File: src/rtl/corefifo_pkg.sv
// corefifo_pkg: shared constants and Gray/binary helpers for the FIFO core.
// Helpers take an explicit bit width so every pointer size shares one body.
package corefifo_pkg;

  localparam int BUF_DEPTH = 2;
  localparam int OCC_W = $clog2(BUF_DEPTH + 1);

  typedef logic [OCC_W-1:0] occ_t;

  function automatic logic [31:0] width_mask(input int w);
    logic [31:0] m;
    if (w >= 32) m = '1;
    else m = (32'd1 << w) - 32'd1;
    return m;
  endfunction

  // bit i of the binary value is the XOR of Gray bits i and above
  function automatic logic [31:0] gray2bin(
    input logic [31:0] g,
    input int          w
  );
    logic [31:0] b;
    b = g & width_mask(w);
    for (int i = 30; i >= 0; i--) begin
      b[i] = b[i] ^ b[i+1];
    end
    return b;
  endfunction

  function automatic logic [31:0] bin2gray(
    input logic [31:0] b,
    input int          w
  );
    logic [31:0] v;
    v = b & width_mask(w);
    return v ^ (v >> 1);
  endfunction

endpackage

File: src/rtl/corefifo_rd_prefetch.sv
// corefifo_rd_prefetch: 2-entry head/skid first-word-fall-through buffer.
// Ports: clk, srst, arrival+rdata (RAM word landing), pop -> dout, valid, occ.
module corefifo_rd_prefetch
  import corefifo_pkg::*;
#(
  parameter int DWIDTH = 8
) (
  input  logic              clk,
  input  logic              srst,
  input  logic              arrival,
  input  logic [DWIDTH-1:0] rdata,
  input  logic              pop,
  output logic [DWIDTH-1:0] dout,
  output logic              valid,
  output occ_t              occ
);

  logic [DWIDTH-1:0] head;
  logic [DWIDTH-1:0] skid;
  logic [DWIDTH-1:0] head_d;
  logic              skid_adv;
  logic              arr_head;
  logic              arr_skid;

  assign skid_adv = pop & (occ == occ_t'(BUF_DEPTH));

  // a landing word goes to the head whenever the head is free
  // (or being vacated with nothing behind it); otherwise to the skid
  assign arr_head = arrival &
    ((occ == occ_t'(0)) | ((occ == occ_t'(1)) & pop));
  assign arr_skid = arrival & ~arr_head;

  always_comb begin
    head_d = head;
    unique case (1'b1)
      skid_adv: head_d = skid;
      arr_head: head_d = rdata;
      default:  head_d = head;
    endcase
  end

  always_ff @(posedge clk) begin
    if (srst) begin
      head <= '0;
      skid <= '0;
      occ  <= '0;
    end else begin
      head <= head_d;
      if (arr_skid) skid <= rdata;
      occ <= occ + occ_t'(arrival) - occ_t'(pop);
    end
  end

  assign dout  = head;
  assign valid = (occ != occ_t'(0));

endmodule

File: src/rtl/corefifo_rd_ctrl.sv
// corefifo_rd_ctrl: read-domain FIFO controller (pointers, RAM read scheduling, flags).
// Ports: clk, srst, wptr_gray_sync, re, ram_rdata -> ram_re, ram_raddr,
//        rptr_gray, dout, valid, empty, aempty, rdcnt, underflow.
module corefifo_rd_ctrl
  import corefifo_pkg::*;
#(
  parameter int ADDRWIDTH     = 3,
  parameter int DWIDTH        = 8,
  parameter int AEMPTY_THRESH = 1
) (
  input  logic                 clk,
  input  logic                 srst,
  input  logic [ADDRWIDTH:0]   wptr_gray_sync,
  input  logic                 re,
  input  logic [DWIDTH-1:0]    ram_rdata,
  output logic                 ram_re,
  output logic [ADDRWIDTH-1:0] ram_raddr,
  output logic [ADDRWIDTH:0]   rptr_gray,
  output logic [DWIDTH-1:0]    dout,
  output logic                 valid,
  output logic                 empty,
  output logic                 aempty,
  output logic [ADDRWIDTH:0]   rdcnt,
  output logic                 underflow
);

  localparam int PW = ADDRWIDTH + 1;
  localparam int FW = OCC_W + 1;

  logic [PW-1:0] wbin_r;
  logic [PW-1:0] rbin;
  logic [PW-1:0] rbin_next;
  logic [PW-1:0] cnt_now;
  logic [FW-1:0] fill;
  logic          inflight;
  logic          ram_avail;
  logic          pop;
  occ_t          occ;

  assign pop       = re & valid;
  assign ram_avail = (wbin_r != rbin);
  assign fill      = {1'b0, occ} + FW'(inflight);

  // a pop frees a slot this cycle, so a read may be issued into it
  assign ram_re = ~srst & ram_avail &
    ((fill < FW'(BUF_DEPTH)) | pop);

  assign rbin_next = rbin + PW'(ram_re);
  assign ram_raddr = rbin[ADDRWIDTH-1:0];

  assign cnt_now = (wbin_r - rbin) + PW'(inflight) + PW'(occ);

  always_ff @(posedge clk) begin
    if (srst) begin
      wbin_r    <= '0;
      rbin      <= '0;
      rptr_gray <= '0;
      inflight  <= 1'b0;
      rdcnt     <= '0;
      aempty    <= 1'b1;
      underflow <= 1'b0;
    end else begin
      wbin_r    <= PW'(gray2bin(32'(wptr_gray_sync), PW));
      rbin      <= rbin_next;
      rptr_gray <= PW'(bin2gray(32'(rbin_next), PW));
      inflight  <= ram_re;
      rdcnt     <= cnt_now;
      aempty    <= (32'(cnt_now) <= 32'(AEMPTY_THRESH));
      underflow <= re & ~valid;
    end
  end

  corefifo_rd_prefetch #(
    .DWIDTH (DWIDTH)
  ) u_prefetch (
    .clk     (clk),
    .srst    (srst),
    .arrival (inflight),
    .rdata   (ram_rdata),
    .pop     (pop),
    .dout    (dout),
    .valid   (valid),
    .occ     (occ)
  );

  assign empty = ~valid;

endmodule
File: config.mk
export PLATFORM = asap7
export DESIGN_NAME = corefifo_rd_ctrl
export DESIGN_NICKNAME = d
export VERILOG_FILES = /design/src/rtl/corefifo_pkg.sv /design/src/rtl/corefifo_rd_prefetch.sv /design/src/rtl/corefifo_rd_ctrl.sv
export SDC_FILE = /design/constraint.sdc
export NUM_CORES = 1
export LEC_CHECK = 0
export ABC_AREA = 1
export BUFFER_PORTS_ARGS = -buffer_cell BUFx2_ASAP7_75t_R
export CORE_ASPECT_RATIO = 1.5
export CORE_MARGIN = 1.5
export CORE_UTILIZATION = 55
export CORNER = WC
export CTS_BUF_LIST = BUFx16f_ASAP7_75t_R
export CTS_CLUSTER_DIAMETER = 30
export DETAILED_ROUTE_END_ITERATION = 12
export PLACE_DENSITY_LB_ADDON = 0.25
export SYNTH_ARGS = -nofsm -noshare
export SYNTH_HDL_FRONTEND = slang
export SYNTH_SLANG_ARGS = --single-unit
File: constraint.sdc
# times in ps, capacitances in fF
create_clock -name clk -period 836 [get_ports clk]
set_clock_uncertainty 10 [all_clocks]
set_input_delay 41.8 -clock clk [delete_from_list [all_inputs] [get_ports clk]]
set_output_delay 41.8 -clock clk [all_outputs]
set_load 1 [all_outputs]
File: asap7_excerpts/config.mk
# Excerpt of asap7/config.mk
# The design's config.mk overrides what is set with ?=.
export DONT_USE_CELLS          = *x1p*_ASAP7* *xp*_ASAP7*
export DONT_USE_CELLS          += SDF* ICG*
export IO_PLACER_H             ?= M4
export IO_PLACER_V             ?= M5
export PLACE_DENSITY ?= 0.60
export MIN_ROUTING_LAYER       ?= M2
export MIN_CLK_ROUTING_LAYER   ?= M4
export MAX_ROUTING_LAYER       ?= M7
File: asap7_excerpts/tech.lef
# Excerpt of asap7/lef/asap7_tech_1x_201209.lef
LAYER M2
  TYPE ROUTING ;
  DIRECTION HORIZONTAL ;
  WIDTH 0.018 ;
  PITCH 0.045 0.036 ;
END M2
LAYER M3
  TYPE ROUTING ;
  DIRECTION VERTICAL ;
  PITCH 0.036 ;
  WIDTH 0.018 ;
END M3
LAYER M4
  TYPE ROUTING ;
  DIRECTION HORIZONTAL ;
  PITCH 0.048 ;
  WIDTH 0.024 ;
END M4
LAYER M5
  TYPE ROUTING ;
  DIRECTION VERTICAL ;
  PITCH 0.048 ;
  WIDTH 0.024 ;
END M5
LAYER M6
  TYPE ROUTING ;
  DIRECTION HORIZONTAL ;
  PITCH 0.064 ;
  WIDTH 0.032 ;
END M6
LAYER M7
  TYPE ROUTING ;
  DIRECTION VERTICAL ;
  PITCH 0.064 ;
  WIDTH 0.032 ;
  TYPE ROUTING ;
  DIRECTION VERTICAL ;
END M7
# Excerpt of asap7/lef/asap7sc7p5t_28_R_1x_220121a.lef
SITE asap7sc7p5t
  CLASS CORE ;
  SIZE 0.054 BY 0.270 ;
END asap7sc7p5t
File: asap7_excerpts/setRC.tcl
# Excerpt of asap7/setRC.tcl
# kohm/um and fF/um, for estimates until the routed wires are extracted.
set_layer_rc -layer M2 -resistance 4.62311E-02 -capacitance 1.84542E-01
set_layer_rc -layer M3 -resistance 3.63251E-02 -capacitance 1.53955E-01
set_layer_rc -layer M4 -resistance 2.03083E-02 -capacitance 1.89434E-01
set_layer_rc -layer M5 -resistance 1.93005E-02 -capacitance 1.71593E-01
set_layer_rc -layer M6 -resistance 1.18619E-02 -capacitance 1.76146E-01
set_layer_rc -layer M7 -resistance 1.25311E-02 -capacitance 1.47030E-01
set_wire_rc -signal -resistance 3.23151E-02 -capacitance 1.73323E-01
set_wire_rc -clock -resistance 5.13971E-02 -capacitance 1.44549E-01
File: asap7_excerpts/cells.lib
/* Parts of the Liberty data used for synthesis and timing (excerpt, values as in the source).
   Cells: for some kinds of gate, the type with the most instances after synthesis of the first run.
   Some cells of the worst setup path after layout of the first run are included. Some of that
   path's arcs have their delay table, with only the index points near the path's slews and loads.
   Where several tables fit an arc's edges, the slowest sets its delay; tables that set no delay on
   this path are left out. Further tables are examples, with their first few index points only.
   Units and nominal conditions, the same in each file, are given once. Everything else is left out.
   */
/* asap7/lib/NLDM/asap7sc7p5t_INVBUF_RVT_SS_nldm_220122.lib.gz */
library (asap7sc7p5t_INVBUF_RVT_SS_nldm_211120) {
  delay_model : table_lookup;
  capacitive_load_unit (1,ff);
  leakage_power_unit : "1pW";
  time_unit : "1ps";
  voltage_unit : "1V";
  nom_temperature : 100;
  nom_voltage : 0.63;
  operating_conditions (PVT_0P63V_100C) {
    process : 1;
    temperature : 100;
    voltage : 0.63;
  }
  lu_table_template (delay_template_7x7_x1) {
    variable_1 : input_net_transition;
    variable_2 : total_output_net_capacitance;
  }
  cell (INVx1_ASAP7_75t_R) {
    area : 0.04374;
    leakage_power () {
      value : 707.158;
    }
    pin (Y) {
      direction : output;
      function : "!A";
      max_capacitance : 46.08;
      timing () {
        related_pin : "A";
        timing_sense : negative_unate;
        timing_type : combinational;
        cell_rise (delay_template_7x7_x1) {
          index_1 ("40, 80, 160");
          index_2 ("2.88, 5.76, 11.52");
          values ( \
            "36.9058, 55.3468, 92.0173", \
            "49.924, 70.5385, 107.323", \
            "67.3146, 96.2208, 137.845" \
          );
        }
      }
    }
    pin (A) {
      direction : input;
      capacitance : 0.578766;
    }
  }
}
/* asap7/lib/NLDM/asap7sc7p5t_OA_RVT_SS_nldm_211120.lib.gz */
library (asap7sc7p5t_OA_RVT_SS_nldm_211120) {
  lu_table_template (delay_template_7x7_x1) {
    variable_1 : input_net_transition;
    variable_2 : total_output_net_capacitance;
  }
  cell (OAI21x1_ASAP7_75t_R) {
    area : 0.11664;
    pin (Y) {
      direction : output;
      function : "(!A1 * !A2) + (!B)";
      max_capacitance : 46.08;
      timing () {
        related_pin : "A1";
        timing_sense : negative_unate;
        timing_type : combinational;
        cell_fall (delay_template_7x7_x1) {
          index_1 ("40, 80, 160");
          index_2 ("0.72, 1.44");
          values ( \
            "17.9391, 22.0894", \
            "23.0167, 28.4098", \
            "29.6326, 37.0388" \
          );
        }
      }
    }
    pin (A1) {
      direction : input;
      capacitance : 1.02824;
    }
    pin (A2) {
      direction : input;
      capacitance : 0.874367;
    }
    pin (B) {
      direction : input;
      capacitance : 1.16756;
    }
  }
}
/* asap7/lib/NLDM/asap7sc7p5t_SEQ_RVT_SS_nldm_220123.lib */
library (asap7sc7p5t_SEQ_RVT_SS_nldm_220123) {
  lu_table_template (delay_template_7x7) {
    variable_1 : input_net_transition;
    variable_2 : total_output_net_capacitance;
  }
  power_lut_template (passive_power_template_7x1) {
    variable_1 : input_transition_time;
  }
  cell (DFFHQNx1_ASAP7_75t_R) {
    area : 0.2916;
    leakage_power () {
      value : 3148.24;
    }
    pin (QN) {
      direction : output;
      function : "IQN";
      max_capacitance : 46.08;
      timing () {
        related_pin : "CLK";
        timing_sense : non_unate;
        timing_type : rising_edge;
        cell_fall (delay_template_7x7) {
          index_1 ("5, 10, 20, 40");
          index_2 ("0.72, 1.44, 2.88");
          values ( \
            "68.9433, 77.2515, 90.3294", \
            "70.7562, 79.0601, 92.1511", \
            "74.375, 82.6789, 95.7604", \
            "81.2066, 89.5065, 102.591" \
          );
        }
      }
    }
    pin (CLK) {
      direction : input;
      capacitance : 0.446638;
      internal_power () {
        when : "(!D * !QN)";
        fall_power (passive_power_template_7x1) {
          index_1 ("5, 10");
          values ( \
            "0.451302, 0.449199" \
          );
        }
      }
    }
    pin (D) {
      direction : input;
      capacitance : 0.524726;
    }
    ff (IQN,IQNN) {
      clocked_on : "CLK";
      next_state : "!D";
    }
  }
}
/* asap7/lib/NLDM/asap7sc7p5t_SIMPLE_RVT_SS_nldm_211120.lib.gz */
library (asap7sc7p5t_SIMPLE_RVT_SS_nldm_211120) {
  lu_table_template (delay_template_7x7_x1) {
    variable_1 : input_net_transition;
    variable_2 : total_output_net_capacitance;
  }
  cell (FAx1_ASAP7_75t_R) {
    area : 0.20412;
    pin (CON) {
      direction : output;
      function : "(!A * !B) + (!A * !CI) + (!B * !CI)";
      max_capacitance : 46.08;
    }
    pin (SN) {
      direction : output;
      function : "(A * B * !CI) + (A * !B * CI) + (!A * B * CI) + (!A * !B * !CI)";
      max_capacitance : 46.08;
      timing () {
        related_pin : "A";
        timing_sense : non_unate;
        timing_type : combinational;
        cell_fall (delay_template_7x7_x1) {
          index_1 ("80, 160");
          index_2 ("2.88, 5.76");
          values ( \
            "143.252, 230.882", \
            "161.826, 249.812" \
          );
        }
      }
      timing () {
        related_pin : "B";
        timing_sense : positive_unate;
        timing_type : combinational;
        when : "(!A * CI)";
        cell_fall (delay_template_7x7_x1) {
          index_1 ("80, 160");
          index_2 ("1.44, 2.88");
          values ( \
            "101.412, 144.826", \
            "122.663, 169.434" \
          );
        }
      }
    }
    pin (A) {
      direction : input;
      capacitance : 1.68142;
    }
    pin (B) {
      direction : input;
      capacitance : 1.83977;
    }
    pin (CI) {
      direction : input;
      capacitance : 1.3961;
    }
  }
  cell (NAND2x1_ASAP7_75t_R) {
    area : 0.08748;
    leakage_power () {
      value : 1019.9;
    }
    pin (Y) {
      direction : output;
      function : "(!A) + (!B)";
      max_capacitance : 46.08;
      timing () {
        related_pin : "A";
        timing_sense : negative_unate;
        timing_type : combinational;
        cell_rise (delay_template_7x7_x1) {
          index_1 ("40, 80, 160");
          index_2 ("0.72, 1.44");
          values ( \
            "27.0473, 32.5429", \
            "36.5192, 44.0199", \
            "49.6106, 59.9014" \
          );
        }
      }
    }
    pin (A) {
      direction : input;
      capacitance : 0.924899;
    }
    pin (B) {
      direction : input;
      capacitance : 0.924444;
    }
  }
}
-- Use of the excerpt's cells after synthesis of the first run
- instances and area (cell ; count ; area (um^2)):
    INVx1 ; 42 ; 1.837
    DFFHQNx1 ; 36 ; 10.498
    NAND2x1 ; 14 ; 1.225
    OAI21x1 ; 6 ; 0.700
    FAx1 ; 3 ; 0.612
    other types (26) ; 117 ; 13.341
    total ; 218 ; 28.212

-- Cell delays on the worst setup path of the routed design of the first run
Loads are pin plus wire capacitance. Wire resistance can move a delay away from a plain table lookup.
- path kind: register -> register
- clock arrival at the launching flip-flop: 54.0 ps
- arcs (cell ; pins ; edges ; wire delay to the input (ps) ; input transition (ps) ; load (fF) ; cell delay (ps)):
    DFFHQNx1 ; CLK to QN ; rise to fall ; 0.0 ; 13.9 ; 2.74 ; 92.2
    INVx1 ; A to Y ; fall to rise ; 0.2 ; 53.9 ; 7.03 ; 68.5
    FAx1 ; A to SN ; rise to fall ; 0.5 ; 111.2 ; 3.21 ; 159.7
    FAx1 ; B to SN ; fall to fall ; 0.3 ; 155.4 ; 2.07 ; 141.5
    NAND2x1 ; A to Y ; fall to rise ; 0.1 ; 107.7 ; 1.14 ; 46.0
    OAI21x1 ; A1 to Y ; rise to fall ; 0.1 ; 49.0 ; 0.81 ; 19.6
- arrival: 582.7 ps
- data required time: 869.3 ps
- path slack: 286.5 ps

==> flow_metrics.env, run 1 <==
export IMPL_r2r_slack_ps=287
export IMPL_grt_pass1_vias=1743
export IMPL_ys_seq_elements=36
export IMPL_grt_max_degree=30
export IMPL_slew_headroom_pct=47.6
export IMPL_syn_to_final_growth_pct=13.7
export IMPL_ant_nets=0
export IMPL_worst_setup_path_type="flip-flop to flip-flop"
export IMPL_p_switching_uw=47.9
export IMPL_powerDensity_nw_per_um2=5090
export IMPL_clockBufferDepth=2
export IMPL_async_reset_ff_share_pct=0
export IMPL_wl_per_cell_um=1.45
export IMPL_setup_viol=0
export IMPL_layout_nets=263
export IMPL_cts_buffers=5
export IMPL_layout_commonest_cell="INVx1"
export IMPL_synth_flop_cell="DFFHQNx1"
export IMPL_core_area_um2=50.4
export IMPL_die_h_um=11.8
export IMPL_final_fill_count=284
export IMPL_die_w_um=8.85
export IMPL_placed_area_um2=30.4
export IMPL_min_period_ps=549
export IMPL_startpoint_type="flip-flop"
export IMPL_worstHoldStart="wptr_gray_sync[3]"
export IMPL_p_sw_share_pct=29.3
export IMPL_worstHoldPathType="primary input to flip-flop"
export IMPL_maxSlewViolCount=0
export IMPL_peakVddDrop_uv=3380
export IMPL_hold_depth=2
export IMPL_drtPass1Iterations=4
export IMPL_routed_wirelength_um=448
export IMPL_place_gp_congestion=0.497
export IMPL_rr_endpoint="aempty"
export IMPL_syn_avg_cell_area_um2=0.129
export IMPL_synth_cell_area_um2=28.2
export IMPL_cts_hold_buf=0
export IMPL_clk_latency_ps=55
export IMPL_start_util_pct=56.0
export IMPL_clkPwrFrac_pct=29.6
export IMPL_finalHoldViolations=0
export IMPL_end_kind="flip-flop"
export IMPL_yosysWarnings=1
export IMPL_cts_setup_buffers=0
export IMPL_p_int_uw=115
export IMPL_reg2reg_depth=5
export IMPL_mostFrequentLayoutCells="INVx1, BUFx2, DFFHQNx1"
export IMPL_synth_cell_types=31
export IMPL_p_seq_share_pct=37.1
export IMPL_fmax_mhz=1820
export IMPL_cp_arrival_ps=583
export IMPL_fin_crit_sh_pct=65.7
export IMPL_grt_first_pass_wirelength_um=737
export IMPL_leakage_nw=369
export IMPL_post_cts_resized=0
export IMPL_syn_nets=236
export IMPL_seq_area_frac_synth_pct=37.2
export IMPL_first_iter_violations=32
export IMPL_clock_sinks=36
export IMPL_pre_cts_slack_ps=283
export IMPL_comb_power_share_pct=33.3
export IMPL_root_buffer="BUFx16f"
export IMPL_io_pin_count=39
export IMPL_track_usage_pct=5.58
export IMPL_drc_errors=0
export IMPL_cts_tree="built"
export IMPL_dieArea_um2=104
export IMPL_drive_above_1_share_pct=38.8
export IMPL_row_count=32
export IMPL_rsz0062_at_grt="no"
export IMPL_critPathMaxFanout=7
export IMPL_worstMarginPinSlew_ps=168
export IMPL_worst_endpoint_required_ps=869
export IMPL_htreeDepth=2
export IMPL_vias=1680
export IMPL_syn_inst=218
export IMPL_hold_path_end="wbin_r[3]"
export IMPL_fin_area_um2=32.1
export IMPL_io_buffers=38
export IMPL_drv_cap=0
export IMPL_worstReg2RegStart="rbin[1]"
export IMPL_dp_final_hpwl_um=352
export IMPL_clk_pin_slew_worst_paths_ps=14
export IMPL_grt_overflow=0
export IMPL_fin_tns_setup_ps=0
export IMPL_status="complete, no violations"
export IMPL_setup_slack_ps=287
export IMPL_viasPerCell=5.44
export IMPL_diodes=0
Yosys cell counts (2+ instances only):
library cell,number,area [µm²]
AND2x2,10,0.875
AND3x1,12,1.05
AO21x1,3,0.262
AO22x1,7,0.919
AOI21x1,8,0.933
BUFx2,3,0.219
BUFx6f,13,1.90
DFFHQNx1,36,10.5
FAx1,3,0.612
INVx1,42,1.84
INVx2,5,0.292
MAJx2,2,0.262
NAND2x1,14,1.22
NAND3x1,2,0.321
NOR2x1,10,0.875
NOR2x2,2,0.292
OA211x2,9,1.05
OA21x2,8,0.816
OAI21x1,6,0.700
OR3x1,3,0.262
XNOR2x2,4,0.642
XOR2x2,7,1.12
critical path: stages (launching register included):
cell and delay, ps:
DFFHQNx1 92, INVx1 69, FAx1 160, FAx1 142
NAND2x1 46, OAI21x1 20
stage by stage:
| stage | utilization [%] | total power, mW | std cells | hold WS, ps |
|---|---|---|---|---|
| after floorplan | - | 0.115 | 218 | 42.8 |
| after global routing | 63.7 | 0.169 | 309 | 15.3 |
| after global placement | 60.3 | 0.116 | 302 | 73.0 |
| after detailed placement | 60.3 | 0.116 | 302 | 73.4 |
| final | 63.7 | 0.163 | 309 | 14.8 |
| after CTS | 63.7 | 0.164 | 309 | 14.4 |
power by group through the flow:
stage / combinational (mW) / clock (mW) / sequential [mW]
after floorplan: 0.0546 / 0 / 0.0600
after global placement: 0.0546 / 0 / 0.0615
after detailed placement: 0.0548 / 0 / 0.0616
after CTS: 0.0552 / 0.0486 / 0.0606
after global routing: 0.0579 / 0.0500 / 0.0610
final: 0.0544 / 0.0484 / 0.0605
per-layer routing:
metal,share of wire (%),vias to the layer above,global-route usage [%],wire (µm)
M7,0,-,0,0
M6,0,0,0,0
M5,6.0,0,2.37,27
M4,7.8,25,2.50,35
M3,55,78,13.1,245
M2,31,865,8.90,140
M1,-,712,-,-
final cells by class:
class / count / area, µm² / area share, %
multi-input combinational: 116 / 13.0 / 40.7
clock inverter: 2 / 0.102 / 0.318
sequential: 36 / 10.5 / 32.7
tap: 64 / 1.87 / 5.82
inverter: 48 / 2.20 / 6.86
clock buffer: 5 / 1.60 / 5.00
timing repair buffer: 38 / 2.77 / 8.63
registers in the layout (all words and copies together) (netlist names):
| signal | cells |
|---|---|
| aempty | 1 |
| inflight | 1 |
| rbin | 3 |
| rdcnt | 4 |
| rptr_gray | 4 |
| u_prefetch.dout | 8 |
| u_prefetch.occ | 2 |
| u_prefetch.skid | 8 |
| underflow | 1 |
| wbin_r | 4 |
how the worst max path moves through the flow:
stage | start | end | slack (ps) | cells after the start
3_5_place_dp | rbin[1] | rdcnt[3] | 283 | 6
6_report | rbin[1] | aempty | 287 | 5
4_1_cts | rbin[1] | aempty | 283 | 5
5_1_grt | rbin[1] | aempty | 261 | 5
3_3_place_gp | rbin[1] | rdcnt[3] | 288 | 6
2_1_floorplan | rbin[1] | rdcnt[3] | 311 | 6
kinds of logic (layout without fill, tap and decap cells):
kind of cell	Yosys count	in the layout	synth area share, %
AOI/OAI and AO/OA	41	41	16.6
DFF	36	36	37.2
buffers and inverters	66	93	16.5
and+or+nand+nor	58	58	19.7
xor gates and xnor gates	12	12	6.87
adders and majority gates	5	5	3.10
Note: power is estimated with default switching activity, not from simulation.
==> run 2, diff against run 1 <==
--- a/config.mk
+++ b/config.mk
@@ -5,7 +5,7 @@
 export SDC_FILE = /design/constraint.sdc
 export NUM_CORES = 1
 export LEC_CHECK = 0
-export ABC_AREA = 1
+export ABC_AREA = 0
 export BUFFER_PORTS_ARGS = -buffer_cell BUFx2_ASAP7_75t_R
 export CORE_ASPECT_RATIO = 1.5
 export CORE_MARGIN = 1.5
==> constraint.sdc (replaced) <==
# times in ps, capacitances in fF
create_clock -name clk -period 560 [get_ports clk]
set_clock_uncertainty 10 [all_clocks]
set_input_delay 28 -clock clk [delete_from_list [all_inputs] [get_ports clk]]
set_output_delay 28 -clock clk [all_outputs]
set_load 1 [all_outputs]
==> flow_metrics.env, run 2 <==
export IMPL_startpoint_type="flip-flop"
export IMPL_grt_max_degree=24
export IMPL_clock_sinks=36
export IMPL_worstReg2RegStart="rbin[1]"
export IMPL_place_gp_congestion=0.527
export IMPL_yosysWarnings=1
export IMPL_diodes=0
export IMPL_cts_hold_buf=1
export IMPL_mostFrequentLayoutCells="BUFx2, INVx1, DFFHQNx1"
export IMPL_layout_nets=259
export IMPL_setup_viol=0
export IMPL_r2r_slack_ps=47
export IMPL_routed_wirelength_um=432
export IMPL_grt_pass1_vias=1625
export IMPL_wl_m4_um=35
export IMPL_synth_top_area_share_pct=39.4
export IMPL_cts_tree="built"
export IMPL_syn_avg_cell_area_um2=0.127
export IMPL_slew_headroom_pct=36.3
export IMPL_drive_above_1_share_pct=37.6
export IMPL_worstMarginPinSlew_ps=204
export IMPL_rr_endpoint="aempty"
export IMPL_core_area_um2=47.5
export IMPL_p_int_uw=148
export IMPL_fmax_mhz=1950
export IMPL_end_kind="flip-flop"
export IMPL_peakVddDrop_uv=4760
export IMPL_synth_cell_types=25
export IMPL_reg2reg_depth=7
export IMPL_worstHoldPathType="primary input to flip-flop"
export IMPL_p_switching_uw=54.0
export IMPL_ant_nets=0
export IMPL_drtPass1Iterations=4
export IMPL_finalHoldViolations=0
export IMPL_vias=1629
export IMPL_rsz0062_at_grt="no"
export IMPL_placed_area_um2=29.8
export IMPL_critPathMaxFanout=2
export IMPL_p_seq_share_pct=38.0
export IMPL_clk_pin_slew_worst_paths_ps=15
export IMPL_clk_latency_ps=55
export IMPL_post_cts_resized=0
export IMPL_htreeDepth=2
export IMPL_crit_path_end="aempty"
export IMPL_syn_inst=210
export IMPL_worst_endpoint_required_ps=584
export IMPL_synth_common_cells="DFFHQNx1, INVx1, NOR2x1"
export IMPL_die_w_um=8.68
export IMPL_drv_cap=0
export IMPL_hold_depth=2
export IMPL_cp_arrival_ps=538
export IMPL_startpoint="rbin[1]"
export IMPL_powerDensity_nw_per_um2=6380
export IMPL_comb_power_share_pct=25.1
export IMPL_synth_largest_area_cell="DFFHQNx1"
export IMPL_track_usage_pct=5.44
export IMPL_cts_setup_buffers=0
export IMPL_row_count=31
export IMPL_synth_area_leaders="DFFHQNx1, INVx1, NOR2x1"
export IMPL_clkPwrFrac_pct=36.9
export IMPL_dp_final_hpwl_um=332
export IMPL_grt_first_pass_wirelength_um=707
export IMPL_m3WireLength_um=228
export IMPL_first_iter_violations=43
export IMPL_layout_commonest_cell="BUFx2"
export IMPL_clockBufferDepth=2
export IMPL_async_reset_ff_share_pct=0
export IMPL_wl_per_cell_um=1.42
export IMPL_ys_seq_elements=36
export IMPL_io_buffers=38
export IMPL_grt_overflow=0
export IMPL_io_pin_count=39
export IMPL_fin_crit_sh_pct=91.6
export IMPL_worst_setup_path_type="flip-flop to flip-flop"
export IMPL_drc_errors=0
export IMPL_m2Wirelength_um=148
export IMPL_fin_area_um2=31.6
export IMPL_status="complete, no violations"
export IMPL_viasPerCell=5.36
export IMPL_root_buffer="BUFx16f"
export IMPL_finalPower_uw=202
export IMPL_seq_area_frac_synth_pct=39.4
export IMPL_dieArea_um2=100
export IMPL_fin_tns_setup_ps=0
export IMPL_min_period_ps=513
export IMPL_synth_flop_cell="DFFHQNx1"
export IMPL_cts_buffers=5
export IMPL_syn_nets=228
export IMPL_die_h_um=11.5
export IMPL_maxSlewViolCount=0
export IMPL_syn_to_final_growth_pct=18.7
export IMPL_p_sw_share_pct=26.7
export IMPL_synth_cell_area_um2=26.6
export IMPL_start_util_pct=56.1
export IMPL_leakage_nw=392
run 2: cell count changes in the layout (fill, tap and decap cells not counted), moves of 3 or more:
cell,previous run,this run
AOI21x1,8,4
XOR2x2,7,3
AND3x1,12,7
BUFx2,38,45
NOR2x1,10,18
INVx1,43,36
INVx2,6,3
OR3x1,3,6
XNOR2x1,1,5
OR2x2,0,3
AO21x1,3,6
run 2: cell type report:
type	count	area, µm²
Sequential cell	36	10.5
Inverter	36	1.57
Tap cell	62	1.81
Timing Repair Buffer	45	3.28
Fill cell	262	15.8
Clock inverter	3	0.175
Clock buffer	5	1.60
Multi-Input combinational cell	117	12.7
run 2: how the worst min path moves through the flow:
stage / start / endpoint / slack [ps]
after CTS: re / underflow / 2
after global placement: wptr_gray_sync[3] / wbin_r[3] / 57
after global routing: re / underflow / 3
after floorplan: re / underflow / 21
after detailed placement: wptr_gray_sync[3] / wbin_r[3] / 57
final: re / underflow / 2
run 2: worst max-delay path, cell delays in order, from the launching register on:
cell and delay [ps]:
DFFHQNx1 77, INVx1 32, FAx1 125, FAx1 67, XNOR2x2 69, XNOR2x2 47, AO21x1 29, AND3x1 36
run 2: cell families (layout without fill, tap and decap cells):
group,count (synthesis),after routing,synth area share (%)
flip-flops,36,36,39.4
AO/OA/AOI/OAI,43,43,18.3
AND/OR/NAND/NOR,59,59,19.5
buffers and inverters,57,89,13.0
adder cells (fa/ha/maj),3,3,2.30
XOR/XNOR,12,12,7.50
run 2: power by group through the flow:
| stage | combinational, mW | clock (mW) | sequential [mW] |
|---|---|---|---|
| 6_report | 0.0507 | 0.0744 | 0.0768 |
| 5_1_grt | 0.0538 | 0.0771 | 0.0772 |
| 4_1_cts | 0.0513 | 0.0749 | 0.0769 |
| 3_5_place_dp | 0.0508 | 0 | 0.0783 |
| 3_3_place_gp | 0.0504 | 0 | 0.0782 |
| 2_1_floorplan | 0.0422 | 0 | 0.0781 |
run 2: through the flow:
stage / hold slack [ps] / setup WS [ps] / std cells / utilization [%]
2_1_floorplan: 20.9 / 33.6 / 210 / -
3_3_place_gp: 57.1 / 56.0 / 295 / 62.7
3_5_place_dp: 57.2 / 47.5 / 295 / 62.7
4_1_cts: 1.91 / 48.9 / 304 / 66.6
5_1_grt: 2.90 / 22.8 / 304 / 66.6
6_report: 2.11 / 46.8 / 304 / 66.6
run 2: layer usage:
layer,share of wire (%),GRT usage [%],vias up
M1,-,-,700
M2,34,9.22,844
M3,53,11.9,59
M4,8.1,2.81,26
M5,4.6,2.36,0
M6,0,0,0
M7,0,0,-
==> run 3, diff against run 2 <==
--- a/config.mk
+++ b/config.mk
@@ -14,6 +14,7 @@
 export CTS_BUF_LIST = BUFx16f_ASAP7_75t_R
 export CTS_CLUSTER_DIAMETER = 30
 export DETAILED_ROUTE_END_ITERATION = 12
+export MAX_ROUTING_LAYER = M5
 export PLACE_DENSITY_LB_ADDON = 0.25
 export SYNTH_ARGS = -nofsm -noshare
 export SYNTH_HDL_FRONTEND = slang
==> flow_metrics.env, run 3 (synthesis results as in run 2) <==
export IMPL_status="complete, no violations"
export IMPL_row_count=31
export IMPL_start_util_pct=56.1
export IMPL_end_kind="flip-flop"
export IMPL_routed_wirelength_um=446
export IMPL_root_buffer="BUFx16f"
export IMPL_slowest_stage="FAx1"
export IMPL_core_area_um2=47.5
export IMPL_layout_commonest_cell="BUFx2"
export IMPL_m2Wirelength_um=157
export IMPL_viasPerCell=5.41
export IMPL_mostFrequentLayoutCells="BUFx2, INVx1, DFFHQNx1"
export IMPL_worst_endpoint_required_ps=587
export IMPL_cpPeakStageDelay_ps=124
export IMPL_clkPwrFrac_pct=39.9
export IMPL_die_h_um=11.5
export IMPL_comb_power_share_pct=23.9
export IMPL_worstPathCellList="INVx1 > FAx1 > FAx1 > XNOR2x2 > XNOR2x2 > AO21x1 > AND3x1"
export IMPL_rsz0062_at_grt="no"
export IMPL_critPathMaxFanout=2
export IMPL_drive_above_1_share_pct=37.6
export IMPL_path_buf_inv=1
export IMPL_clockBufferDepth=2
export IMPL_whs_ps=1.74
export IMPL_ant_nets=0
export IMPL_drtPass1Iterations=2
export IMPL_fin_crit_sh_pct=91.0
export IMPL_wl_m4_um=26
export IMPL_cts_buffers=5
export IMPL_layout_nets=259
export IMPL_place_gp_congestion=0.559
export IMPL_p_int_uw=157
export IMPL_final_fill_count=262
export IMPL_fmax_mhz=1960
export IMPL_io_buffers=38
export IMPL_grt_overflow=0
export IMPL_grt_max_degree=24
export IMPL_fin_area_um2=31.9
export IMPL_p_sw_share_pct=25.8
export IMPL_syn_to_final_growth_pct=19.8
export IMPL_worstMarginPinSlew_ps=209
export IMPL_seqCellArea_um2=10.5
export IMPL_dp_final_hpwl_um=347
export IMPL_peakVddDrop_uv=4960
export IMPL_leakage_nw=399
export IMPL_io_pin_count=39
export IMPL_clk_pin_slew_worst_paths_ps=15
export IMPL_startpoint_type="flip-flop"
export IMPL_p_switching_uw=54.7
export IMPL_grt_first_pass_wirelength_um=732
export IMPL_maxSlewViolCount=0
export IMPL_setup_viol=0
export IMPL_worstHoldPathType="primary input to flip-flop"
export IMPL_m3WireLength_um=235
export IMPL_powerDensity_nw_per_um2=6640
export IMPL_min_period_ps=510
export IMPL_multiInputGateArea_um2=12.7
export IMPL_placed_area_um2=29.8
export IMPL_drc_errors=0
export IMPL_fin_util_pct=67.2
export IMPL_dieArea_um2=100
export IMPL_finalHoldViolations=0
export IMPL_first_iter_violations=16
export IMPL_clk_latency_ps=55
export IMPL_cts_tree="built"
export IMPL_p_seq_share_pct=36.2
export IMPL_slew_headroom_pct=34.6
export IMPL_htreeDepth=2
export IMPL_grt_pass1_vias=1677
export IMPL_diodes=0
export IMPL_die_w_um=8.68
export IMPL_fin_tns_setup_ps=0
export IMPL_clock_sinks=36
export IMPL_post_cts_resized=0
export IMPL_vias=1646
export IMPL_worst_setup_path_type="flip-flop to flip-flop"
export IMPL_wl_per_cell_um=1.47
export IMPL_drv_cap=0
export IMPL_critical_path_top_delay_family="adder cells"
export IMPL_track_usage_pct=7.36
export IMPL_cp_arrival_ps=536
run 3: cell count changes in the layout (fill, tap and decap cells not counted):
cell	before	now
INVx2	3	1
BUFx16f	5	6
INVx3	0	1
run 3: cell type report:
class,instances,area share (%)
clock buffer,6,6.03
clock inverter,2,0.411
inverter,36,4.94
multi-input combinational,117,39.8
sequential,36,32.9
tap,62,5.67
timing repair buffer,45,10.3
run 3: final timing paths:
check | cells past startpoint | slack (ps) | startpoint | to
worst min-delay path | 2 | 2 | re | underflow
worst min register to register | 2 | 106 | u_prefetch.dout[4] | u_prefetch.dout[4]
worst max register to register | 7 | 50 | rbin[1] | aempty
worst max-delay path | 7 | 50 | rbin[1] | aempty
run 3: power groups by stage:
stage                     clock [mW]  sequential, mW  combinational [mW]
final                         0.0845          0.0768              0.0506
after global routing          0.0871          0.0773              0.0539
after CTS                     0.0852          0.0769              0.0513
after detailed placement           0          0.0782              0.0510
after global placement             0          0.0782              0.0505
after floorplan                    0          0.0781              0.0422
run 3: metrics by stage:
step	instances	worst slack (ps)	power [mW]
final	304	50.2	0.212
after global routing	304	21.1	0.218
after CTS	304	50.6	0.213
after detailed placement	295	44.1	0.129
after global placement	295	56.2	0.129
after floorplan	210	33.6	0.120
run 3: what timing repair did:
action                    4_1_cts  5_1_grt
setup buffers                   0        0
hold endpoints to repair        1        0
hold buffers                    1        0
run 3: metal layers:
metal	track usage, %	share of wire, %
M4	2.17	5.8
M3	12.5	53
M7	-	0
M5	2.88	5.8
M6	-	0
M2	9.88	35
run 3: worst register-to-register path: cells and delay by family, from the launching register on:
family	cells	stage delay, ps
AO/OA/AOI/OAI	1	30
buffers and inverters	1	31
XOR/XNOR	2	115
adder cells (fa/ha/maj)	2	191
flip-flops	1	77
AND/OR/NAND/NOR	1	37
